This design was run with modified .lib files in place of the original ASAP7 PDK's. Gate delays, capacitances and power were changed (see the excerpt below), so these are not the results of the original ASAP7. The PDK's .lef, .gds and wire RC files are unchanged.

**src/rtl/mc_pkg.sv**
```systemverilog
// Shared encodings for the multi-cycle MIPS controller: FSM states, opcode/func
// constants, datapath select encodings and the per-cycle control bundle.
package mc_pkg;

   localparam int unsigned OP_W     = 6;
   localparam int unsigned FUNC_W   = 6;
   localparam int unsigned ALU_OP_W = 3;
   localparam int unsigned SEL_W    = 2;

   typedef enum logic [3:0] {
      S_FETCH,
      S_DECODE,
      S_MEM_ADDR,
      S_MEM_RD,
      S_MEM_WB,
      S_MEM_WR,
      S_R_EXEC,
      S_R_WB,
      S_I_EXEC,
      S_I_WB,
      S_BRANCH,
      S_JUMP,
      S_JAL,
      S_JR
   } state_t;

   localparam logic [OP_W-1:0] OP_RTYPE = 6'h00;
   localparam logic [OP_W-1:0] OP_LW    = 6'h23;
   localparam logic [OP_W-1:0] OP_SW    = 6'h2B;
   localparam logic [OP_W-1:0] OP_BEQ   = 6'h04;
   localparam logic [OP_W-1:0] OP_BNE   = 6'h05;
   localparam logic [OP_W-1:0] OP_ADDI  = 6'h08;
   localparam logic [OP_W-1:0] OP_SLTI  = 6'h0A;
   localparam logic [OP_W-1:0] OP_J     = 6'h02;
   localparam logic [OP_W-1:0] OP_JAL   = 6'h03;

   localparam logic [FUNC_W-1:0] FN_ADD = 6'h20;
   localparam logic [FUNC_W-1:0] FN_SUB = 6'h22;
   localparam logic [FUNC_W-1:0] FN_AND = 6'h24;
   localparam logic [FUNC_W-1:0] FN_OR  = 6'h25;
   localparam logic [FUNC_W-1:0] FN_SLT = 6'h2A;
   localparam logic [FUNC_W-1:0] FN_JR  = 6'h08;

   localparam logic [ALU_OP_W-1:0] ALU_ADD = 3'b000;
   localparam logic [ALU_OP_W-1:0] ALU_SUB = 3'b001;
   localparam logic [ALU_OP_W-1:0] ALU_AND = 3'b010;
   localparam logic [ALU_OP_W-1:0] ALU_OR  = 3'b011;
   localparam logic [ALU_OP_W-1:0] ALU_SLT = 3'b100;

   localparam logic [SEL_W-1:0] PC_SRC_ALU    = 2'b00;
   localparam logic [SEL_W-1:0] PC_SRC_ALUOUT = 2'b01;
   localparam logic [SEL_W-1:0] PC_SRC_JUMP   = 2'b10;
   localparam logic [SEL_W-1:0] PC_SRC_REG    = 2'b11;

   localparam logic [SEL_W-1:0] REG_DST_RT = 2'b00;
   localparam logic [SEL_W-1:0] REG_DST_RD = 2'b01;
   localparam logic [SEL_W-1:0] REG_DST_RA = 2'b10;

   localparam logic [SEL_W-1:0] M2R_ALUOUT = 2'b00;
   localparam logic [SEL_W-1:0] M2R_MDR    = 2'b01;
   localparam logic [SEL_W-1:0] M2R_PC     = 2'b10;

   localparam logic [SEL_W-1:0] SRCB_REG    = 2'b00;
   localparam logic [SEL_W-1:0] SRCB_FOUR   = 2'b01;
   localparam logic [SEL_W-1:0] SRCB_IMM    = 2'b10;
   localparam logic [SEL_W-1:0] SRCB_IMM_SH = 2'b11;

   typedef struct packed {
      logic                pc_en;
      logic                i_or_d;
      logic                mem_read;
      logic                mem_write;
      logic                ir_write;
      logic                reg_write;
      logic [SEL_W-1:0]    reg_dst;
      logic [SEL_W-1:0]    mem_to_reg;
      logic                alu_src_a;
      logic [SEL_W-1:0]    alu_src_b;
      logic [ALU_OP_W-1:0] alu_op;
      logic [SEL_W-1:0]    pc_src;
      logic                instr_done;
      logic                illegal;
   } ctrl_t;

endpackage

```
**src/rtl/multicycle_controller_if.sv**
```systemverilog
// Controller <-> datapath bundle: instruction fields and zero flag in, control strobes out.
interface multicycle_controller_if;
   import mc_pkg::*;

   logic [OP_W-1:0]     op;
   logic [FUNC_W-1:0]   func;
   logic                zero;
   logic                pc_en;
   logic                i_or_d;
   logic                mem_read;
   logic                mem_write;
   logic                ir_write;
   logic                reg_write;
   logic [SEL_W-1:0]    reg_dst;
   logic [SEL_W-1:0]    mem_to_reg;
   logic                alu_src_a;
   logic [SEL_W-1:0]    alu_src_b;
   logic [ALU_OP_W-1:0] alu_op;
   logic [SEL_W-1:0]    pc_src;
   logic                instr_done;
   logic                illegal;

   modport master (
      input  op, func, zero,
      output pc_en, i_or_d, mem_read, mem_write, ir_write, reg_write,
             reg_dst, mem_to_reg, alu_src_a, alu_src_b, alu_op, pc_src,
             instr_done, illegal
   );

   modport slave (
      output op, func, zero,
      input  pc_en, i_or_d, mem_read, mem_write, ir_write, reg_write,
             reg_dst, mem_to_reg, alu_src_a, alu_src_b, alu_op, pc_src,
             instr_done, illegal
   );

endinterface

```
**src/rtl/alu_func_decode.sv**
```systemverilog
// R-type func field to ALU operation, with a validity flag for the supported set (jr included).
module alu_func_decode
   import mc_pkg::*;
(
   input  logic [FUNC_W-1:0]   func,
   output logic [ALU_OP_W-1:0] alu_op,
   output logic                func_valid
);

   always_comb begin
      alu_op     = ALU_ADD;
      func_valid = 1'b1;
      case (func)
         FN_ADD:  alu_op = ALU_ADD;
         FN_SUB:  alu_op = ALU_SUB;
         FN_AND:  alu_op = ALU_AND;
         FN_OR:   alu_op = ALU_OR;
         FN_SLT:  alu_op = ALU_SLT;
         FN_JR:   alu_op = ALU_ADD;
         default: func_valid = 1'b0;
      endcase
   end

endmodule

```
**src/rtl/multicycle_controller.sv**
```systemverilog
// Multi-cycle MIPS sequencer: state register, next-state logic and Moore output decode
// (zero feeds pc_en in BRANCH, func feeds alu_op in R_EXEC).
module multicycle_controller
   import mc_pkg::*;
(
   input  logic                    clk,
   input  logic                    rst,
   multicycle_controller_if.master bus
);

   state_t              state;
   state_t              state_nx;
   logic [ALU_OP_W-1:0] r_alu_op;
   logic                func_valid;
   logic                op_legal;
   ctrl_t               ctrl;

   alu_func_decode u_alu_func_decode (
      .func       (bus.func),
      .alu_op     (r_alu_op),
      .func_valid (func_valid)
   );

   always_ff @(posedge clk) begin
      if (rst) state <= S_FETCH;
      else     state <= state_nx;
   end

   // Opcode legality; R-type additionally needs a supported func.
   always_comb begin
      op_legal = 1'b1;
      case (bus.op)
         OP_RTYPE: op_legal = func_valid;
         OP_LW, OP_SW, OP_BEQ, OP_BNE,
         OP_ADDI, OP_SLTI, OP_J, OP_JAL: op_legal = 1'b1;
         default:  op_legal = 1'b0;
      endcase
   end

   always_comb begin
      state_nx = S_FETCH;
      case (state)
         S_FETCH:    state_nx = S_DECODE;
         S_DECODE: begin
            case (bus.op)
               OP_LW, OP_SW:    state_nx = S_MEM_ADDR;
               OP_RTYPE: begin
                  if (!func_valid)          state_nx = S_FETCH;
                  else if (bus.func == FN_JR) state_nx = S_JR;
                  else                      state_nx = S_R_EXEC;
               end
               OP_BEQ, OP_BNE:  state_nx = S_BRANCH;
               OP_ADDI, OP_SLTI: state_nx = S_I_EXEC;
               OP_J:            state_nx = S_JUMP;
               OP_JAL:          state_nx = S_JAL;
               default:         state_nx = S_FETCH;
            endcase
         end
         S_MEM_ADDR: state_nx = (bus.op == OP_LW) ? S_MEM_RD : S_MEM_WR;
         S_MEM_RD:   state_nx = S_MEM_WB;
         S_R_EXEC:   state_nx = S_R_WB;
         S_I_EXEC:   state_nx = S_I_WB;
         default:    state_nx = S_FETCH;
      endcase
   end

   // Everything is held low while rst is high so no write escapes in the reset cycle.
   always_comb begin
      ctrl = '0;
      if (!rst) begin
         case (state)
            S_FETCH: begin
               ctrl.mem_read  = 1'b1;
               ctrl.ir_write  = 1'b1;
               ctrl.alu_src_b = SRCB_FOUR;
               ctrl.pc_src    = PC_SRC_ALU;
               ctrl.pc_en     = 1'b1;
            end
            S_DECODE: begin
               ctrl.alu_src_b = SRCB_IMM_SH;
               ctrl.illegal   = !op_legal;
            end
            S_MEM_ADDR: begin
               ctrl.alu_src_a = 1'b1;
               ctrl.alu_src_b = SRCB_IMM;
            end
            S_MEM_RD: begin
               ctrl.mem_read = 1'b1;
               ctrl.i_or_d   = 1'b1;
            end
            S_MEM_WB: begin
               ctrl.reg_write  = 1'b1;
               ctrl.reg_dst    = REG_DST_RT;
               ctrl.mem_to_reg = M2R_MDR;
               ctrl.instr_done = 1'b1;
            end
            S_MEM_WR: begin
               ctrl.mem_write  = 1'b1;
               ctrl.i_or_d     = 1'b1;
               ctrl.instr_done = 1'b1;
            end
            S_R_EXEC: begin
               ctrl.alu_src_a = 1'b1;
               ctrl.alu_src_b = SRCB_REG;
               ctrl.alu_op    = r_alu_op;
            end
            S_R_WB: begin
               ctrl.reg_write  = 1'b1;
               ctrl.reg_dst    = REG_DST_RD;
               ctrl.mem_to_reg = M2R_ALUOUT;
               ctrl.instr_done = 1'b1;
            end
            S_I_EXEC: begin
               ctrl.alu_src_a = 1'b1;
               ctrl.alu_src_b = SRCB_IMM;
               ctrl.alu_op    = (bus.op == OP_SLTI) ? ALU_SLT : ALU_ADD;
            end
            S_I_WB: begin
               ctrl.reg_write  = 1'b1;
               ctrl.reg_dst    = REG_DST_RT;
               ctrl.mem_to_reg = M2R_ALUOUT;
               ctrl.instr_done = 1'b1;
            end
            S_BRANCH: begin
               ctrl.alu_src_a  = 1'b1;
               ctrl.alu_src_b  = SRCB_REG;
               ctrl.alu_op     = ALU_SUB;
               ctrl.pc_src     = PC_SRC_ALUOUT;
               ctrl.pc_en      = (bus.op == OP_BEQ) ? bus.zero : !bus.zero;
               ctrl.instr_done = 1'b1;
            end
            S_JUMP: begin
               ctrl.pc_src     = PC_SRC_JUMP;
               ctrl.pc_en      = 1'b1;
               ctrl.instr_done = 1'b1;
            end
            S_JAL: begin
               ctrl.pc_src     = PC_SRC_JUMP;
               ctrl.pc_en      = 1'b1;
               ctrl.reg_write  = 1'b1;
               ctrl.reg_dst    = REG_DST_RA;
               ctrl.mem_to_reg = M2R_PC;
               ctrl.instr_done = 1'b1;
            end
            S_JR: begin
               ctrl.pc_src     = PC_SRC_REG;
               ctrl.pc_en      = 1'b1;
               ctrl.instr_done = 1'b1;
            end
            default: ctrl = '0;
         endcase
      end
   end

   assign bus.pc_en      = ctrl.pc_en;
   assign bus.i_or_d     = ctrl.i_or_d;
   assign bus.mem_read   = ctrl.mem_read;
   assign bus.mem_write  = ctrl.mem_write;
   assign bus.ir_write   = ctrl.ir_write;
   assign bus.reg_write  = ctrl.reg_write;
   assign bus.reg_dst    = ctrl.reg_dst;
   assign bus.mem_to_reg = ctrl.mem_to_reg;
   assign bus.alu_src_a  = ctrl.alu_src_a;
   assign bus.alu_src_b  = ctrl.alu_src_b;
   assign bus.alu_op     = ctrl.alu_op;
   assign bus.pc_src     = ctrl.pc_src;
   assign bus.instr_done = ctrl.instr_done;
   assign bus.illegal    = ctrl.illegal;

endmodule

```
**src/flat_wrapper.sv**
```systemverilog
// flat-port wrapper written by rule: the top's interface ports become plain ports
module multicycle_controller_flat import mc_pkg::*;
  (clk, rst, bus_op, bus_func, bus_zero, bus_pc_en, bus_i_or_d, bus_mem_read, bus_mem_write, bus_ir_write, bus_reg_write, bus_reg_dst, bus_mem_to_reg, bus_alu_src_a, bus_alu_src_b, bus_alu_op, bus_pc_src, bus_instr_done, bus_illegal);
  multicycle_controller_if bus_i ();
  input  logic clk;
  input  logic rst;
  input wire logic [$bits(bus_i.op)-1:0] bus_op;
  input wire logic [$bits(bus_i.func)-1:0] bus_func;
  input wire logic [$bits(bus_i.zero)-1:0] bus_zero;
  output wire logic [$bits(bus_i.pc_en)-1:0] bus_pc_en;
  output wire logic [$bits(bus_i.i_or_d)-1:0] bus_i_or_d;
  output wire logic [$bits(bus_i.mem_read)-1:0] bus_mem_read;
  output wire logic [$bits(bus_i.mem_write)-1:0] bus_mem_write;
  output wire logic [$bits(bus_i.ir_write)-1:0] bus_ir_write;
  output wire logic [$bits(bus_i.reg_write)-1:0] bus_reg_write;
  output wire logic [$bits(bus_i.reg_dst)-1:0] bus_reg_dst;
  output wire logic [$bits(bus_i.mem_to_reg)-1:0] bus_mem_to_reg;
  output wire logic [$bits(bus_i.alu_src_a)-1:0] bus_alu_src_a;
  output wire logic [$bits(bus_i.alu_src_b)-1:0] bus_alu_src_b;
  output wire logic [$bits(bus_i.alu_op)-1:0] bus_alu_op;
  output wire logic [$bits(bus_i.pc_src)-1:0] bus_pc_src;
  output wire logic [$bits(bus_i.instr_done)-1:0] bus_instr_done;
  output wire logic [$bits(bus_i.illegal)-1:0] bus_illegal;
  assign bus_i.op = bus_op;
  assign bus_i.func = bus_func;
  assign bus_i.zero = bus_zero;
  assign bus_pc_en = bus_i.pc_en;
  assign bus_i_or_d = bus_i.i_or_d;
  assign bus_mem_read = bus_i.mem_read;
  assign bus_mem_write = bus_i.mem_write;
  assign bus_ir_write = bus_i.ir_write;
  assign bus_reg_write = bus_i.reg_write;
  assign bus_reg_dst = bus_i.reg_dst;
  assign bus_mem_to_reg = bus_i.mem_to_reg;
  assign bus_alu_src_a = bus_i.alu_src_a;
  assign bus_alu_src_b = bus_i.alu_src_b;
  assign bus_alu_op = bus_i.alu_op;
  assign bus_pc_src = bus_i.pc_src;
  assign bus_instr_done = bus_i.instr_done;
  assign bus_illegal = bus_i.illegal;
  multicycle_controller u_core (.clk(clk), .rst(rst), .bus(bus_i));
endmodule
```
**config.mk**
```make
export PLATFORM = asap7
export DESIGN_NAME = multicycle_controller_flat
export DESIGN_NICKNAME = d
export VERILOG_FILES = /design/src/rtl/mc_pkg.sv /design/src/rtl/multicycle_controller_if.sv /design/src/rtl/alu_func_decode.sv /design/src/rtl/multicycle_controller.sv /design/src/flat_wrapper.sv
export SDC_FILE = /design/constraint.sdc
export NUM_CORES = 1
export LEC_CHECK = 0
export BUFFER_PORTS_ARGS = -buffer_cell BUFx4_ASAP7_75t_R
export CAP_MARGIN = 20
export CORE_MARGIN = 1
export CORE_UTILIZATION = 51
export CORNER = TC
export CTS_CLUSTER_DIAMETER = 25
export DETAILED_ROUTE_END_ITERATION = 12
export GPL_ROUTABILITY_DRIVEN = 0
export PLACE_DENSITY = 0.82
export SLEW_MARGIN = 20
export SYNTH_ARGS = -nofsm -noshare
export SYNTH_HDL_FRONTEND = slang
export SYNTH_SLANG_ARGS = --single-unit
export TC_NLDM_LIB_FILES = /design/modified/asap7sc7p5t_AO_RVT_TT_nldm_211120.lib /design/modified/asap7sc7p5t_INVBUF_RVT_TT_nldm_220122.lib /design/modified/asap7sc7p5t_OA_RVT_TT_nldm_211120.lib /design/modified/asap7sc7p5t_SIMPLE_RVT_TT_nldm_211120.lib /design/modified/asap7sc7p5t_SEQ_RVT_TT_nldm_220123.lib
```
**constraint.sdc**
```tcl
# times in ps, capacitances in fF
create_clock -name clk -period 590 [get_ports clk]
set_clock_uncertainty 20 [all_clocks]
set_input_delay 118 -clock clk [delete_from_list [all_inputs] [get_ports clk]]
set_output_delay 118 -clock clk [all_outputs]
set_load 1 [all_outputs]
```
**asap7_excerpts/config.mk**
```make
# Excerpt of asap7/config.mk
# A value set with ?= is a default, which the design's own settings replace.
export DONT_USE_CELLS          = *x1p*_ASAP7* *xp*_ASAP7*
export DONT_USE_CELLS          += SDF* ICG*
export IO_PLACER_H             ?= M4
export IO_PLACER_V             ?= M5
export PLACE_DENSITY ?= 0.60
export MIN_ROUTING_LAYER       ?= M2
export MIN_CLK_ROUTING_LAYER   ?= M4
export MAX_ROUTING_LAYER       ?= M7
```
**asap7_excerpts/tech.lef**
```lef
# Excerpt of asap7/lef/asap7_tech_1x_201209.lef
LAYER M2
  TYPE ROUTING ;
  DIRECTION HORIZONTAL ;
  WIDTH 0.018 ;
  PITCH 0.045 0.036 ;
END M2
LAYER M3
  TYPE ROUTING ;
  DIRECTION VERTICAL ;
  PITCH 0.036 ;
  WIDTH 0.018 ;
END M3
LAYER M4
  TYPE ROUTING ;
  DIRECTION HORIZONTAL ;
  PITCH 0.048 ;
  WIDTH 0.024 ;
END M4
LAYER M5
  TYPE ROUTING ;
  DIRECTION VERTICAL ;
  PITCH 0.048 ;
  WIDTH 0.024 ;
END M5
LAYER M6
  TYPE ROUTING ;
  DIRECTION HORIZONTAL ;
  PITCH 0.064 ;
  WIDTH 0.032 ;
END M6
LAYER M7
  TYPE ROUTING ;
  DIRECTION VERTICAL ;
  PITCH 0.064 ;
  WIDTH 0.032 ;
  TYPE ROUTING ;
  DIRECTION VERTICAL ;
END M7
# Excerpt of asap7/lef/asap7sc7p5t_28_R_1x_220121a.lef
SITE asap7sc7p5t
  CLASS CORE ;
  SIZE 0.054 BY 0.270 ;
END asap7sc7p5t
```
**asap7_excerpts/setRC.tcl**
```tcl
# Excerpt of asap7/setRC.tcl
# kohm/um and fF/um, for estimates until the routed wires are extracted.
set_layer_rc -layer M2 -resistance 4.62311E-02 -capacitance 1.84542E-01
set_layer_rc -layer M3 -resistance 3.63251E-02 -capacitance 1.53955E-01
set_layer_rc -layer M4 -resistance 2.03083E-02 -capacitance 1.89434E-01
set_layer_rc -layer M5 -resistance 1.93005E-02 -capacitance 1.71593E-01
set_layer_rc -layer M6 -resistance 1.18619E-02 -capacitance 1.76146E-01
set_layer_rc -layer M7 -resistance 1.25311E-02 -capacitance 1.47030E-01
set_wire_rc -signal -resistance 3.23151E-02 -capacitance 1.73323E-01
set_wire_rc -clock -resistance 5.13971E-02 -capacitance 1.44549E-01
```
**asap7_excerpts/modified/cells.lib**
```liberty
/* modified .lib (not the original values) */
/* Excerpt of the modified library that the flow read. It holds, for a selection of cell families,
   the type with the most instances after synthesis of the first run. Some cells of the worst setup
   path after layout of the first run are included. Some of that path's arcs have their delay table,
   with only the index points near the path's slews and loads. Further tables are examples, with
   their first few index points only. All files have the units and conditions of the first. Other
   cells, attributes and tables are omitted. */
/* /design/modified/asap7sc7p5t_AO_RVT_TT_nldm_211120.lib (modified) */
library (asap7sc7p5t_AO_RVT_TT_nldm_211120) {
  delay_model : table_lookup;
  capacitive_load_unit (1,ff);
  leakage_power_unit : "1pW";
  time_unit : "1ps";
  voltage_unit : "1V";
  nom_voltage : 0.7;
  lu_table_template (delay_template_7x7_x1) {
    variable_1 : input_net_transition;
    variable_2 : total_output_net_capacitance;
  }
  power_lut_template (power_template_7x7_x1) {
    variable_1 : input_transition_time;
    variable_2 : total_output_net_capacitance;
  }
  cell (AO21x1_ASAP7_75t_R) {
    area : 0.08748;
    leakage_power () {
      value : 231.746;
    }
    pin (Y) {
      direction : output;
      function : "(A1 * A2) + (B)";
      internal_power () {
        related_pin : "B";
        when : "(!A1 * !A2)";
        rise_power (power_template_7x7_x1) {
          index_1 ("5, 10, 20");
          index_2 ("0.72, 1.44, 2.88");
          values ( \
            "0.121286, 0.126151, 0.130134", \
            "0.116294, 0.120884, 0.125014", \
            "0.111403, 0.115272, 0.120482" \
          );
        }
      }
    }
    pin (A1) {
      direction : input;
      capacitance : 0.428139;
    }
    pin (A2) {
      direction : input;
      capacitance : 0.438915;
    }
    pin (B) {
      direction : input;
      capacitance : 0.439467;
    }
  }
  cell (AOI21x1_ASAP7_75t_R) {
    area : 0.11664;
    pin (Y) {
      direction : output;
      function : "(!A1 * !B) + (!A2 * !B)";
      timing () {
        related_pin : "A1";
        timing_sense : negative_unate;
        timing_type : combinational;
        cell_rise (delay_template_7x7_x1) {
          index_1 ("10, 20, 40");
          index_2 ("0.72, 1.44");
          values ( \
            "14.9637, 19.0068", \
            "17.9332, 22.4263", \
            "22.1239, 27.4675" \
          );
        }
      }
    }
    pin (A1) {
      direction : input;
      capacitance : 0.85664;
    }
    pin (A2) {
      direction : input;
      capacitance : 0.741733;
    }
    pin (B) {
      direction : input;
      capacitance : 0.873465;
    }
  }
}
/* /design/modified/asap7sc7p5t_INVBUF_RVT_TT_nldm_220122.lib (modified) */
library (asap7sc7p5t_INVBUF_RVT_TT_nldm_211120) {
  lu_table_template (delay_template_7x7_x1) {
    variable_1 : input_net_transition;
    variable_2 : total_output_net_capacitance;
  }
  cell (BUFx2_ASAP7_75t_R) {
    area : 0.0729;
    leakage_power () {
      value : 302.866;
    }
    pin (Y) {
      direction : output;
      function : "A";
    }
    pin (A) {
      direction : input;
      capacitance : 0.582364;
    }
  }
  cell (BUFx4_ASAP7_75t_R) {
    area : 0.10206;
    pin (Y) {
      direction : output;
      function : "A";
      timing () {
        related_pin : "A";
        timing_sense : positive_unate;
        timing_type : combinational;
        cell_rise (delay_template_7x7_x1) {
          index_1 ("20, 40");
          index_2 ("2.88, 5.76");
          values ( \
            "21.4431, 24.2612", \
            "26.3518, 29.1704" \
          );
        }
      }
    }
    pin (A) {
      direction : input;
      capacitance : 0.587239;
    }
  }
  cell (INVx1_ASAP7_75t_R) {
    area : 0.04374;
    leakage_power () {
      value : 71.6223;
    }
    pin (Y) {
      direction : output;
      function : "!A";
    }
    pin (A) {
      direction : input;
      capacitance : 0.644725;
    }
  }
  cell (INVx2_ASAP7_75t_R) {
    area : 0.05832;
    pin (Y) {
      direction : output;
      function : "!A";
      timing () {
        related_pin : "A";
        timing_sense : negative_unate;
        timing_type : combinational;
        cell_fall (delay_template_7x7_x1) {
          index_1 ("80, 160");
          index_2 ("2.88, 5.76, 11.52");
          values ( \
            "26.5711, 37.863, 54.2532", \
            "34.9593, 50.3534, 72.8332" \
          );
        }
      }
    }
    pin (A) {
      direction : input;
      capacitance : 1.24052;
    }
  }
}
/* /design/modified/asap7sc7p5t_OA_RVT_TT_nldm_211120.lib (modified) */
library (asap7sc7p5t_OA_RVT_TT_nldm_211120) {
  lu_table_template (delay_template_7x7_x1) {
    variable_1 : input_net_transition;
    variable_2 : total_output_net_capacitance;
  }
  cell (OA211x2_ASAP7_75t_R) {
    area : 0.11664;
    leakage_power () {
      value : 348.581;
    }
    pin (Y) {
      direction : output;
      function : "(A1 * B * C) + (A2 * B * C)";
      timing () {
        related_pin : "A1";
        timing_sense : positive_unate;
        timing_type : combinational;
        cell_rise (delay_template_7x7_x1) {
          index_1 ("5, 10");
          index_2 ("1.44, 2.88, 5.76");
          values ( \
            "22.4023, 25.9675, 31.92", \
            "23.6022, 27.1719, 33.1173" \
          );
        }
      }
    }
    pin (A1) {
      direction : input;
      capacitance : 0.375831;
    }
    pin (A2) {
      direction : input;
      capacitance : 0.398019;
    }
    pin (B) {
      direction : input;
      capacitance : 0.303235;
    }
    pin (C) {
      direction : input;
      capacitance : 0.31143;
    }
  }
}
/* /design/modified/asap7sc7p5t_SIMPLE_RVT_TT_nldm_211120.lib (modified) */
library (asap7sc7p5t_SIMPLE_RVT_TT_nldm_211120) {
  lu_table_template (delay_template_7x7_x1) {
    variable_1 : input_net_transition;
    variable_2 : total_output_net_capacitance;
  }
  power_lut_template (power_template_7x7_x1) {
    variable_1 : input_transition_time;
    variable_2 : total_output_net_capacitance;
  }
  cell (AND4x1_ASAP7_75t_R) {
    area : 0.10206;
    leakage_power () {
      value : 205.445;
    }
    pin (Y) {
      direction : output;
      function : "(A * B * C * D)";
      timing () {
        related_pin : "A";
        timing_sense : positive_unate;
        timing_type : combinational;
        cell_rise (delay_template_7x7_x1) {
          index_1 ("5, 10");
          index_2 ("0.72, 1.44, 2.88");
          values ( \
            "24.0387, 27.804, 34.1755", \
            "25.069, 28.8665, 35.1911" \
          );
        }
      }
    }
    pin (A) {
      direction : input;
      capacitance : 0.529212;
    }
    pin (B) {
      direction : input;
      capacitance : 0.491744;
    }
    pin (C) {
      direction : input;
      capacitance : 0.488881;
    }
    pin (D) {
      direction : input;
      capacitance : 0.505323;
    }
  }
  cell (NAND2x1_ASAP7_75t_R) {
    area : 0.08748;
    leakage_power () {
      value : 189.77;
    }
    pin (Y) {
      direction : output;
      function : "(!A) + (!B)";
      timing () {
        related_pin : "A";
        timing_sense : negative_unate;
        timing_type : combinational;
        cell_rise (delay_template_7x7_x1) {
          index_1 ("5, 10");
          index_2 ("0.72, 1.44");
          values ( \
            "10.7922, 13.875", \
            "12.5762, 15.7602" \
          );
        }
      }
    }
    pin (A) {
      direction : input;
      capacitance : 1.02979;
    }
    pin (B) {
      direction : input;
      capacitance : 1.02994;
    }
  }
  cell (NOR2x1_ASAP7_75t_R) {
    area : 0.08748;
    leakage_power () {
      value : 209.26;
    }
    pin (Y) {
      direction : output;
      function : "(!A * !B)";
      timing () {
        related_pin : "A";
        timing_sense : negative_unate;
        timing_type : combinational;
        cell_rise (delay_template_7x7_x1) {
          index_1 ("5, 10");
          index_2 ("0.72, 1.44");
          values ( \
            "7.12204, 9.27502", \
            "8.27587, 10.4459" \
          );
        }
      }
    }
    pin (A) {
      direction : input;
      capacitance : 1.04141;
    }
    pin (B) {
      direction : input;
      capacitance : 1.05787;
    }
  }
  cell (OR3x1_ASAP7_75t_R) {
    area : 0.08748;
    leakage_power () {
      value : 257.833;
    }
    pin (Y) {
      direction : output;
      function : "(A) + (B) + (C)";
      internal_power () {
        related_pin : "C";
        rise_power (power_template_7x7_x1) {
          index_1 ("5, 10");
          index_2 ("0.72, 1.44, 2.88");
          values ( \
            "0.0956324, 0.0996336, 0.103086", \
            "0.0921064, 0.0960333, 0.100112" \
          );
        }
      }
    }
    pin (A) {
      direction : input;
      capacitance : 0.656575;
    }
    pin (B) {
      direction : input;
      capacitance : 0.613899;
    }
    pin (C) {
      direction : input;
      capacitance : 0.614216;
    }
  }
  cell (OR4x1_ASAP7_75t_R) {
    area : 0.10206;
    pin (Y) {
      direction : output;
      function : "(A) + (B) + (C) + (D)";
      timing () {
        related_pin : "C";
        timing_sense : positive_unate;
        timing_type : combinational;
        cell_fall (delay_template_7x7_x1) {
          index_1 ("20, 40, 80");
          index_2 ("0.72, 1.44");
          values ( \
            "40.215, 44.4235", \
            "44.1891, 48.384", \
            "50.3718, 54.7542" \
          );
        }
      }
    }
    pin (A) {
      direction : input;
      capacitance : 0.661754;
    }
    pin (B) {
      direction : input;
      capacitance : 0.612559;
    }
    pin (C) {
      direction : input;
      capacitance : 0.608032;
    }
    pin (D) {
      direction : input;
      capacitance : 0.629628;
    }
  }
  cell (XNOR2x1_ASAP7_75t_R) {
    area : 0.17496;
    leakage_power () {
      value : 329.934;
    }
    pin (Y) {
      direction : output;
      function : "(A * B) + (!A * !B)";
      timing () {
        related_pin : "A";
        timing_sense : positive_unate;
        timing_type : combinational;
        when : "B";
        cell_rise (delay_template_7x7_x1) {
          index_1 ("5, 10, 20");
          index_2 ("0.72, 1.44");
          values ( \
            "20.9663, 23.3299", \
            "22.5278, 24.7874", \
            "25.9328, 28.1811" \
          );
        }
      }
    }
    pin (A) {
      direction : input;
      capacitance : 1.35241;
    }
    pin (B) {
      direction : input;
      capacitance : 1.34955;
    }
  }
}
/* /design/modified/asap7sc7p5t_SEQ_RVT_TT_nldm_220123.lib (modified) */
library (asap7sc7p5t_SEQ_RVT_TT_nldm_220123) {
  lu_table_template (delay_template_7x7) {
    variable_1 : input_net_transition;
    variable_2 : total_output_net_capacitance;
  }
  power_lut_template (passive_power_template_7x1) {
    variable_1 : input_transition_time;
  }
  cell (DFFHQNx1_ASAP7_75t_R) {
    area : 0.2916;
    leakage_power () {
      value : 450.285;
    }
    pin (QN) {
      direction : output;
      function : "IQN";
      timing () {
        related_pin : "CLK";
        timing_sense : non_unate;
        timing_type : rising_edge;
        cell_rise (delay_template_7x7) {
          index_1 ("5, 10, 20");
          index_2 ("5.76, 11.52");
          values ( \
            "73.0025, 96.6372", \
            "74.7336, 98.3684", \
            "77.9935, 101.628" \
          );
        }
      }
    }
    pin (CLK) {
      direction : input;
      capacitance : 0.455747;
      internal_power () {
        when : "(!D * !QN)";
        fall_power (passive_power_template_7x1) {
          index_1 ("5, 10");
          values ( \
            "0.550884, 0.547589" \
          );
        }
      }
    }
    pin (D) {
      direction : input;
      capacitance : 0.536469;
    }
    ff (IQN,IQNN) {
      clocked_on : "CLK";
      next_state : "!D";
    }
  }
}
```
(results with the modified .lib)
-- The excerpt's cells in the synthesized netlist of the first run
- instances and area (library cell ; number ; area of all instances (µm²)):
    OR3x1 ; 22 ; 1.925
    INVx1 ; 18 ; 0.787
    OR4x1 ; 11 ; 1.123
    AO21x1 ; 10 ; 0.875
    BUFx2 ; 9 ; 0.656
    AOI21x1 ; 6 ; 0.700
    NAND2x1 ; 6 ; 0.525
    AND4x1 ; 5 ; 0.510
    DFFHQNx1 ; 4 ; 1.166
    OA211x2 ; 4 ; 0.467
    INVx2 ; 2 ; 0.117
    XNOR2x1 ; 1 ; 0.175
    NOR2x1 ; 1 ; 0.087
    other types (18) ; 32 ; 3.878
    all cells ; 131 ; 12.991

-- Worst setup path after layout of the first run, arc by arc
Loads are pin plus wire capacitance. Wire resistance can move a delay away from a plain table lookup.
- kind: register to output
- clock arrival at the launching flip-flop: 24.6 ps
- arc by arc (library cell ; timing arc ; edge in and out ; wire delay to the input (ps) ; slew at the input (ps) ; load (fF) ; cell delay (ps)):
    DFFHQNx1 ; CLK to QN ; rise to rise ; 0.0 ; 6.8 ; 10.27 ; 90.7
    INVx2 ; A to Y ; rise to fall ; 3.2 ; 104.7 ; 6.41 ; 43.3
    OR3x1 ; C to Y ; fall to fall ; 1.1 ; 52.9 ; 5.16 ; 55.7
    OR4x1 ; C to Y ; fall to fall ; 0.4 ; 46.3 ; 1.30 ; 48.5
    OR3x1 ; C to Y ; fall to fall ; 0.1 ; 19.1 ; 0.91 ; 32.8
    AOI21x1 ; A1 to Y ; fall to rise ; 0.1 ; 13.6 ; 0.84 ; 16.7
    BUFx4 ; A to Y ; rise to rise ; 0.1 ; 23.2 ; 1.18 ; 20.6
- data arrival time: 338.0 ps
- data required time: 452.0 ps
- setup slack: 114.0 ps

(results with the modified .lib)
==> results.json, run 1 <==
{
  "status": "finished, final reports clean",
  "final-setup-viol-count": 0,
  "cts_hold_buf": 0,
  "busiest_layer": "M2",
  "die_area_um2": 49.6,
  "final_area_um2": 16.8,
  "via_per_inst": 6.68,
  "seq_area_frac_synth_pct": 8.98,
  "ys_warn_count": 1,
  "synthToLayoutAreaGrowth_pct": 29.2,
  "synthTopCellsByArea": "OR3x1, DFFHQNx1, OR4x1, AO21x1, INVx1",
  "final.setup.tns_ps": 0,
  "end_kind": "primary output",
  "drt_iter0_drc": 31,
  "diodes": 0,
  "synth_cells": 131,
  "min_from": "u_core.state[0]$_SDFF_PP0_",
  "cts_tree": "done",
  "synth_area_um2": 13.0,
  "grtUsagem2_pct": 16.9,
  "maxSlewViolCount": 0,
  "cpMaxStageDelayCell": "DFFHQNx1",
  "final_common_cell": "BUFx4",
  "min_to": "u_core.state[2]$_SDFF_PP0_",
  "synth_nets": 146,
  "arrival_ps": 338,
  "hold_depth": 3,
  "crit_type": "reg2out",
  "clk-insertion-delay-late_ps": 25,
  "drive_gt1_share_pct": 38.2,
  "period_minus_slack_ps": 476,
  "num_vias": 1290,
  "core.rowCount": 18,
  "synth_top_area_cell": "OR3x1",
  "reg.largest.list": "u_core.state (4)",
  "reg2reg_setup_slack_ps": 261,
  "clkSinkCount": 4,
  "synth_top_area_share_pct": 14.8,
  "avgRoutedWirePerCell_um": 1.51,
  "worst_slew_pin_slew_ps": 138,
  "initial_core_util_pct": 53.8,
  "grt_use_m4_pct": 2.75,
  "clk_root_buffer_cell": "BUFx2",
  "p_leak_nw": 35.5,
  "max-vdd-ir-drop_mv": 1.50,
  "overflow": 0,
  "m4WireLength_um": 28,
  "crit_path_max_fanout": 14,
  "m3_usage_pct": 13.7,
  "wl_m3_um": 139,
  "grt_pass1_wl_um": 486,
  "drv_cap": 0,
  "fmax_mhz": 2100,
  "dr.pass1.iters": 2,
  "syn_avg_cell_area_um2": 0.0992,
  "wirelength_um": 292,
  "cp.required_ps": 452,
  "period_share_pct": 80.7,
  "reg2reg_from": "u_core.state[2]$_SDFF_PP0_",
  "cts_setup_buffers": 0,
  "post-route-drc-count": 0,
  "ys_ff_latch": 4,
  "relSlewSlack_pct": 56.9,
  "cp_cell_sequence": "INVx2, OR3x1, OR4x1, OR3x1, AOI21x1, BUFx4",
  "die_w_um": 7.05,
  "nets": 174,
  "placed_area_um2": 16.6,
  "layout_common_cells": "BUFx4, OR3x1, INVx1",
  "hp-class": "reg2reg",
  "numPortBuffers": 34,
  "critical-path-max-stage-delay_ps": 91,
  "largest_register_ffs": 4,
  "h-tree-depth": 1,
  "grt_max_degree": 20,
  "p_per_area_nw_per_um2": 1960,
  "clockBufferDepth": 2,
  "wl_m2_um": 113,
  "cts-resized-gates": 0,
  "crit_top_cell": "OR3x1",
  "cts_buffers": 3,
  "clk_pin_slew_ps": 7,
  "r2r_cells": 5,
  "regMostFlops": "u_core.state",
  "detailedPlace.worstSlack_ps": 137,
  "ant_nets": 0,
  "dp_hpwl_um": 234,
  "rsz0062_at_grt": "false",
  "hold_viol_final": 0,
  "grt_use_total_pct": 7.25,
  "synth.distinct_cells": 31,
  "coreArea_um2": 24.1,
  "critPathLaunchType": "register",
  "top_level_ports": 35,
  "fillers": 143,
  "layout_setup_ws_ps": 114,
  "die_h_um": 7.05,
  "grt_pass1_vias": 1137,
  "regToRegEndpoint": "u_core.state[3]$_SDFF_PP0_"
}
## synth_stat cells
cell and count:
OR3x1 22, INVx1 18, OR4x1 11, AO21x1 10, BUFx2 9, AOI21x1 6, NAND2x1 6, AND2x2 5
AND4x1 5, AND3x1 4, DFFHQNx1 4, OA211x2 4, OR2x2 4, OAI21x1 3, BUFx4f 2, INVx2 2
OAI22x1 2, AND5x1 1, AO22x1 1, AOI211x1 1, AOI221x1 1, BUFx6f 1, INVx3 1, NOR2x1 1
OA21x2 1, OA221x2 1, OA31x2 1, OA33x2 1, XNOR2x1 1, XNOR2x2 1, XOR2x2 1
## kinds of logic after synthesis
| kind of cell | after synthesis | share of synthesized area, % |
|---|---|---|
| AOI/OAI and AO/OA | 32 | 30.0 |
| xor gates and xnor gates | 3 | 3.82 |
| buffers and inverters | 33 | 15.5 |
| DFF | 4 | 8.98 |
| and+or+nand+nor | 59 | 41.8 |
## where the power goes
part	internal (mW)	leakage, nW	total (mW)	switching, mW
registers	0.00818	1.74	0.00862	0.000439
logic	0.00833	33.3	0.0161	0.00769
clock network	0.00503	0.454	0.00819	0.00316
total	0.0215	35.5	0.0329	0.0113
## stage by stage
stage                     utilization, %  std cells  hold WS (ps)  power [mW]
after global routing                69.5        193          77.0      0.0341
final                               69.5        193          74.4      0.0329
after global placement              68.6        190          72.2      0.0246
after floorplan                        -        131          60.6      0.0194
after detailed placement            68.6        190          73.3      0.0248
after CTS                           69.5        193          72.3      0.0329
## worst max-delay path by stage
stage / from / to / slack (ps) / depth (start not counted)
2_1_floorplan: bus_op[3] / bus_pc_en / 172 / 6
3_3_place_gp: bus_op[3] / bus_pc_en / 139 / 7
3_5_place_dp: bus_op[3] / bus_pc_en / 137 / 7
4_1_cts: u_core.state[3]$_SDFF_PP0_ / bus_alu_op[2] / 117 / 6
5_1_grt: u_core.state[3]$_SDFF_PP0_ / bus_alu_op[2] / 103 / 6
6_report: u_core.state[3]$_SDFF_PP0_ / bus_alu_op[2] / 114 / 6
## metal layers
metal | share of wire (%) | vias to the layer above
M1 | - | 520
M2 | 39 | 661
M3 | 48 | 90
M4 | 9.6 | 19
M5 | 3.8 | 0
M6 | 0 | 0
M7 | 0 | -
## layout make-up
type                            count  area [um2]  share of cell area, %
Inverter                           21       0.977                   5.82
Multi-Input combinational cell     94        9.81                   58.5
Tap cell                           36        1.05                   6.26
Sequential cell                     4        1.17                   6.95
Timing Repair Buffer               35        3.56                   21.2
Clock buffer                        3       0.219                   1.30
## worst max-delay path: cells and delay by family, from the launching register on
family | cells | cell delay, ps
compound gates | 1 | 17
buf+inv | 2 | 64
flops | 1 | 91
simple gates | 3 | 137
Note: power is estimated with default switching activity, not from simulation.
==> run 2, diff against run 1 <==
==> constraint.sdc (replaced) <==
# times in ps, capacitances in fF
create_clock -name clk -period 480 [get_ports clk]
set_clock_uncertainty 20 [all_clocks]
set_input_delay 96 -clock clk [delete_from_list [all_inputs] [get_ports clk]]
set_output_delay 96 -clock clk [all_outputs]
set_load 1 [all_outputs]
(results with the modified .lib)
==> run 2 against run 1 <==
Design area increased by 1.0%. Global-route usage about the same. Utilization is 0.72 points higher. Routed wire length up 4.1%. Non-clock buffer count up 2. Worst hold slack better by 4.0 ps. Count of clock-buffer cells in the layout unchanged. Sequential share of layout area decreased by 0.072 points. First-iteration DRC count is 90% higher. Final cell count is 1.0% higher. Sequential cell count did not move. Largest cell class unchanged. Highest routed layer unchanged.
==> results.json, run 2 (same netlist as run 1, synthesis figures left out) <==
{
  "status": "finished, final reports clean",
  "worst_slew_pin_slew_ps": 122,
  "relSlewSlack_pct": 61.9,
  "clk-insertion-delay-late_ps": 26,
  "cp_cell_sequence": "INVx1, OR4x1, AOI21x1, AND4x1, BUFx4",
  "layout_setup_ws_ps": 42.1,
  "cts_tree": "done",
  "diodes": 0,
  "design_power_total_mw": 0.0409,
  "top_level_ports": 35,
  "via_per_inst": 6.81,
  "post-route-drc-count": 0,
  "grt_use_m4_pct": 2.00,
  "grt_max_degree": 19,
  "critical-path-max-stage-delay_ps": 100,
  "synthToLayoutAreaGrowth_pct": 30.5,
  "wirelength_um": 304,
  "m3_usage_pct": 13.8,
  "grt_use_total_pct": 7.26,
  "dp_hpwl_um": 242,
  "h-tree-depth": 1,
  "final_util_pct": 70.2,
  "period_share_pct": 91.2,
  "hold_viol_final": 0,
  "drive_gt1_share_pct": 39.0,
  "drt_iter0_drc": 59,
  "coreArea_um2": 24.1,
  "clk_root_buffer_cell": "BUFx2",
  "grt_pass1_vias": 1194,
  "avgRoutedWirePerCell_um": 1.56,
  "cts_hold_buf": 0,
  "p_leak_nw": 36.4,
  "maxSlewViolCount": 0,
  "cts_buffers": 3,
  "cpMaxStageDelayCell": "DFFHQNx1",
  "numPortBuffers": 34,
  "layout_common_cells": "BUFx4, OR3x1, INVx1",
  "crit_type": "reg2out",
  "power.internal_mw": 0.0266,
  "die_w_um": 7.05,
  "grt_pass1_wl_um": 486,
  "nets": 176,
  "final-setup-viol-count": 0,
  "drv_cap": 0,
  "largest_register_ffs": 4,
  "clockBufferDepth": 2,
  "dr.pass1.iters": 2,
  "seq_power_share_pct": 25.9,
  "busiest_layer": "M2",
  "ant_nets": 0,
  "pwr-share-clk_pct": 25.5,
  "combinationalPowerShare_pct": 48.5,
  "max-vdd-ir-drop_mv": 1.46,
  "period_minus_slack_ps": 438,
  "regMostFlops": "u_core.state",
  "reg.largest.list": "u_core.state (4)",
  "detailedPlace.worstSlack_ps": 69.3,
  "arrival_ps": 322,
  "core.rowCount": 18,
  "num_vias": 1328,
  "p_per_area_nw_per_um2": 2410,
  "final.setup.tns_ps": 0,
  "overflow": 0,
  "die_area_um2": 49.6,
  "clkSinkCount": 4,
  "hp-class": "reg2reg",
  "cts_setup_buffers": 0,
  "reg2reg_setup_slack_ps": 147,
  "power.share.switching_pct": 35.0,
  "grtUsagem2_pct": 16.9,
  "placed_cells": 192,
  "initial_core_util_pct": 53.8,
  "crit_path_max_fanout": 16,
  "fmax_mhz": 2280,
  "clk_pin_slew_ps": 8,
  "final_common_cell": "BUFx4",
  "end_kind": "primary output",
  "die_h_um": 7.05,
  "cp.required_ps": 364,
  "stdcell_count": 195,
  "cts-resized-gates": 0,
  "rsz0062_at_grt": "false",
  "critPathLaunchType": "register",
  "p_sw_mw": 0.0143
}
==> run 2: stage by stage <==
step	hold WS [ps]	cell area (um2)
detailed placement	79.9	16.7
floorplan	60.6	13.0
global route	81.2	17.0
finish	78.4	17.0
global placement	80.0	16.7
CTS	79.0	17.0
==> run 2: cell type report <==
cell class / count / area [um2]
multi-input cells: 94 / 9.81
fillers: 147 / 7.19
well taps: 36 / 1.05
inverters: 21 / 0.977
flip-flops and latches: 4 / 1.17
repair buffers: 37 / 3.73
clock buffers: 3 / 0.219
==> run 2: layer usage <==
| metal | vias up | routed length [um] |
|---|---|---|
| M4 | 21 | 31 |
| M5 | 0 | 12 |
| M2 | 685 | 111 |
| M7 | - | 0 |
| M6 | 0 | 0 |
| M3 | 98 | 148 |
| M1 | 524 | - |
==> run 2: power groups by stage <==
stage | Clock (mW) | Sequential, mW | Combinational [mW]
6_report | 0.0105 | 0.0106 | 0.0199
5_1_grt | 0.0110 | 0.0106 | 0.0207
4_1_cts | 0.0105 | 0.0106 | 0.0199
3_5_place_dp | 0 | 0.0108 | 0.0198
3_3_place_gp | 0 | 0.0108 | 0.0196
2_1_floorplan | 0 | 0.0104 | 0.0134
==> run 2: path summary, 6_finish.rpt <==
path | from | cells after the start | end
max | u_core.state[2]$_SDFF_PP0_ | 5 | bus_illegal
min | u_core.state[3]$_SDFF_PP0_ | 4 | u_core.state[2]$_SDFF_PP0_
min reg2reg | u_core.state[3]$_SDFF_PP0_ | 4 | u_core.state[2]$_SDFF_PP0_
max reg2reg | u_core.state[2]$_SDFF_PP0_ | 5 | u_core.state[3]$_SDFF_PP0_
==> run 2: critical path: cells and delay by family (launching register included) <==
family                 cells  cell delay (ps)
AOI/OAI and AO/OA          1               21
and+or+nand+nor            2               87
buffers and inverters      2               84
DFF                        1              100
==> run 3, diff against run 2 <==
--- a/config.mk
+++ b/config.mk
@@ -5,15 +5,16 @@
 export SDC_FILE = /design/constraint.sdc
 export NUM_CORES = 1
 export LEC_CHECK = 0
+export ABC_AREA = 1
 export BUFFER_PORTS_ARGS = -buffer_cell BUFx4_ASAP7_75t_R
 export CAP_MARGIN = 20
 export CORE_MARGIN = 1
-export CORE_UTILIZATION = 51
+export CORE_UTILIZATION = 25
 export CORNER = TC
 export CTS_CLUSTER_DIAMETER = 25
 export DETAILED_ROUTE_END_ITERATION = 12
 export GPL_ROUTABILITY_DRIVEN = 0
-export PLACE_DENSITY = 0.82
+export PLACE_DENSITY = 0.49
 export SLEW_MARGIN = 20
 export SYNTH_ARGS = -nofsm -noshare
 export SYNTH_HDL_FRONTEND = slang
==> constraint.sdc (replaced) <==
# times in ps, capacitances in fF
create_clock -name clk -period 360 [get_ports clk]
set_clock_uncertainty 20 [all_clocks]
set_input_delay 72 -clock clk [delete_from_list [all_inputs] [get_ports clk]]
set_output_delay 72 -clock clk [all_outputs]
set_load 1 [all_outputs]
(results with the modified .lib)
==> run 3 against run 2 <==
Setup slack got worse by 27 ps. Critical path depth rose by 1. Worst hold slack got worse by 11 ps. Synthesized cell count rose by 3.8%. Critical path type unchanged.
==> results.json, run 3 <==
{
  "top_level_ports": 35,
  "wirelength_um": 294,
  "diodes": 0,
  "core.rowCount": 26,
  "seq_area_frac_synth_pct": 9.02,
  "detailedPlace.worstSlack_ps": 31.1,
  "seq_power_share_pct": 25.4,
  "p_sw_mw": 0.0211,
  "via_per_inst": 5.31,
  "hold_viol_final": 0,
  "p_per_area_nw_per_um2": 3140,
  "grt_pass1_wl_um": 491,
  "nets": 188,
  "cts_buffers": 3,
  "ys_warn_count": 1,
  "clk-insertion-delay-late_ps": 25,
  "end_kind": "primary output",
  "ys_ff_latch": 4,
  "grt_pass1_vias": 1176,
  "layout_common_cells": "BUFx4, NOR2x1, INVx1",
  "combinationalPowerShare_pct": 51.1,
  "ant_nets": 0,
  "rsz0062_at_grt": "false",
  "crit_path_max_fanout": 7,
  "cts_tree": "done",
  "drt_iter0_drc": 14,
  "final_common_cell": "BUFx4",
  "seqCellArea_um2": 1.17,
  "coreArea_um2": 50.0,
  "die_h_um": 9.19,
  "syn_avg_cell_area_um2": 0.0951,
  "avgRoutedWirePerCell_um": 1.32,
  "dp_hpwl_um": 267,
  "grt_max_degree": 15,
  "layout_setup_ws_ps": 14.8,
  "num_vias": 1185,
  "cp.required_ps": 268,
  "synth_cells": 136,
  "grt_use_total_pct": 4.33,
  "post-route-drc-count": 0,
  "relSlewSlack_pct": 75.4,
  "pwr-share-clk_pct": 23.6,
  "synth.most_common_cell": "NOR2x1",
  "clockBufferDepth": 2,
  "worst_slew_pin_slew_ps": 78.7,
  "overflow": 0,
  "power.internal_mw": 0.0351,
  "die_w_um": 9.19,
  "status": "finished, final reports clean",
  "period_share_pct": 95.9,
  "cts_setup_buffers": 0,
  "max-vdd-ir-drop_mv": 0.529,
  "p_leak_nw": 38.5,
  "drv_cap": 0,
  "die_area_um2": 84.5,
  "synth_top_area_cell": "NOR2x1",
  "ys_async_sr_fraction_pct": 0,
  "h-tree-depth": 1,
  "dr.pass1.iters": 2,
  "multi_input_area_um2": 10.1,
  "initial_core_util_pct": 25.8,
  "synthToLayoutAreaGrowth_pct": 38.8,
  "synthTopCellsByArea": "NOR2x1, NAND2x1, OAI21x1, DFFHQNx1, AND3x1",
  "period_minus_slack_ps": 345,
  "synth_top_area_share_pct": 17.6,
  "numPortBuffers": 34,
  "critPathLaunchType": "register",
  "cts_hold_buf": 0,
  "final.setup.tns_ps": 0,
  "fillers": 282,
  "synthTopCellsByCount": "NOR2x1, INVx1, NAND2x1",
  "maxSlewViolCount": 0,
  "final_area_um2": 17.9,
  "placed_area_um2": 17.7,
  "clk_pin_slew_ps": 7,
  "ys.flop_type": "DFFHQNx1",
  "synth.distinct_cells": 24,
  "clkSinkCount": 4,
  "power.share.switching_pct": 37.5,
  "synth_nets": 151,
  "reg.largest.list": "u_core.state (4)",
  "stdcell_count": 223,
  "synth_area_um2": 12.9,
  "placed_cells": 220,
  "clk_root_buffer_cell": "BUFx2",
  "largest_register_ffs": 4,
  "fmax_mhz": 2900,
  "regMostFlops": "u_core.state",
  "crit_type": "reg2out",
  "final-setup-viol-count": 0,
  "cts-resized-gates": 0,
  "hp-class": "in2reg",
  "drive_gt1_share_pct": 32.7,
  "arrival_ps": 253
}
run 3: final cells by class:
cell class / instances / area share (%)
inverter: 24 / 6.50
clock buffer: 3 / 1.22
tap: 52 / 8.45
sequential: 4 / 6.50
multi-input combinational: 103 / 56.5
timing repair buffer: 37 / 20.8
run 3: logic make-up after synthesis:
family	Yosys count	synth area share (%)
compound gates	28	24.0
simple gates	75	54.5
flops	4	9.02
buf+inv	29	12.5
run 3: metal layers:
| metal | GRT usage, % | vias up | wire (um) |
|---|---|---|---|
| M1 | - | 508 | - |
| M2 | 9.05 | 600 | 115 |
| M3 | 8.94 | 58 | 138 |
| M4 | 1.28 | 19 | 26 |
| M5 | 1.69 | 0 | 14 |
| M6 | 0 | 0 | 0 |
| M7 | 0 | - | 0 |
run 3: path summary, 6_finish.rpt:
| path | startpoint | end | slack, ps | depth (start not counted) |
|---|---|---|---|---|
| worst min register to register | u_core.state[0]$_SDFF_PP0_ | u_core.state[3]$_SDFF_PP0_ | 81 | 5 |
| worst max register to register | u_core.state[1]$_SDFF_PP0_ | u_core.state[2]$_SDFF_PP0_ | 95 | 4 |
| worst max-delay path | u_core.state[1]$_SDFF_PP0_ | bus_mem_read | 15 | 6 |
| worst min-delay path | bus_op[1] | u_core.state[3]$_SDFF_PP0_ | 68 | 5 |
run 3: stage by stage:
step                utilization (%)  total power, mW  hold slack [ps]
global placement               35.4           0.0433             83.7
global route                   35.9           0.0588             69.8
floorplan                         -           0.0321             69.3
finish                         35.9           0.0563             67.5
detailed placement             35.4           0.0433             81.9
CTS                            35.9           0.0568             68.0
run 3: critical path, cell delays in order, from the launching register on:
cell	delay, ps
DFFHQNx1	78
NAND2x1	29
INVx1	25
NAND2x1	32
AO21x1	33
INVx1	11
BUFx4	19
run 3: power groups by stage:
stage,Combinational (mW),Clock (mW),Sequential (mW)
after floorplan,0.0172,0,0.0149
after global placement,0.0288,0,0.0145
after detailed placement,0.0289,0,0.0145
after CTS,0.0290,0.0135,0.0143
after global routing,0.0303,0.0142,0.0143
final,0.0288,0.0133,0.0143
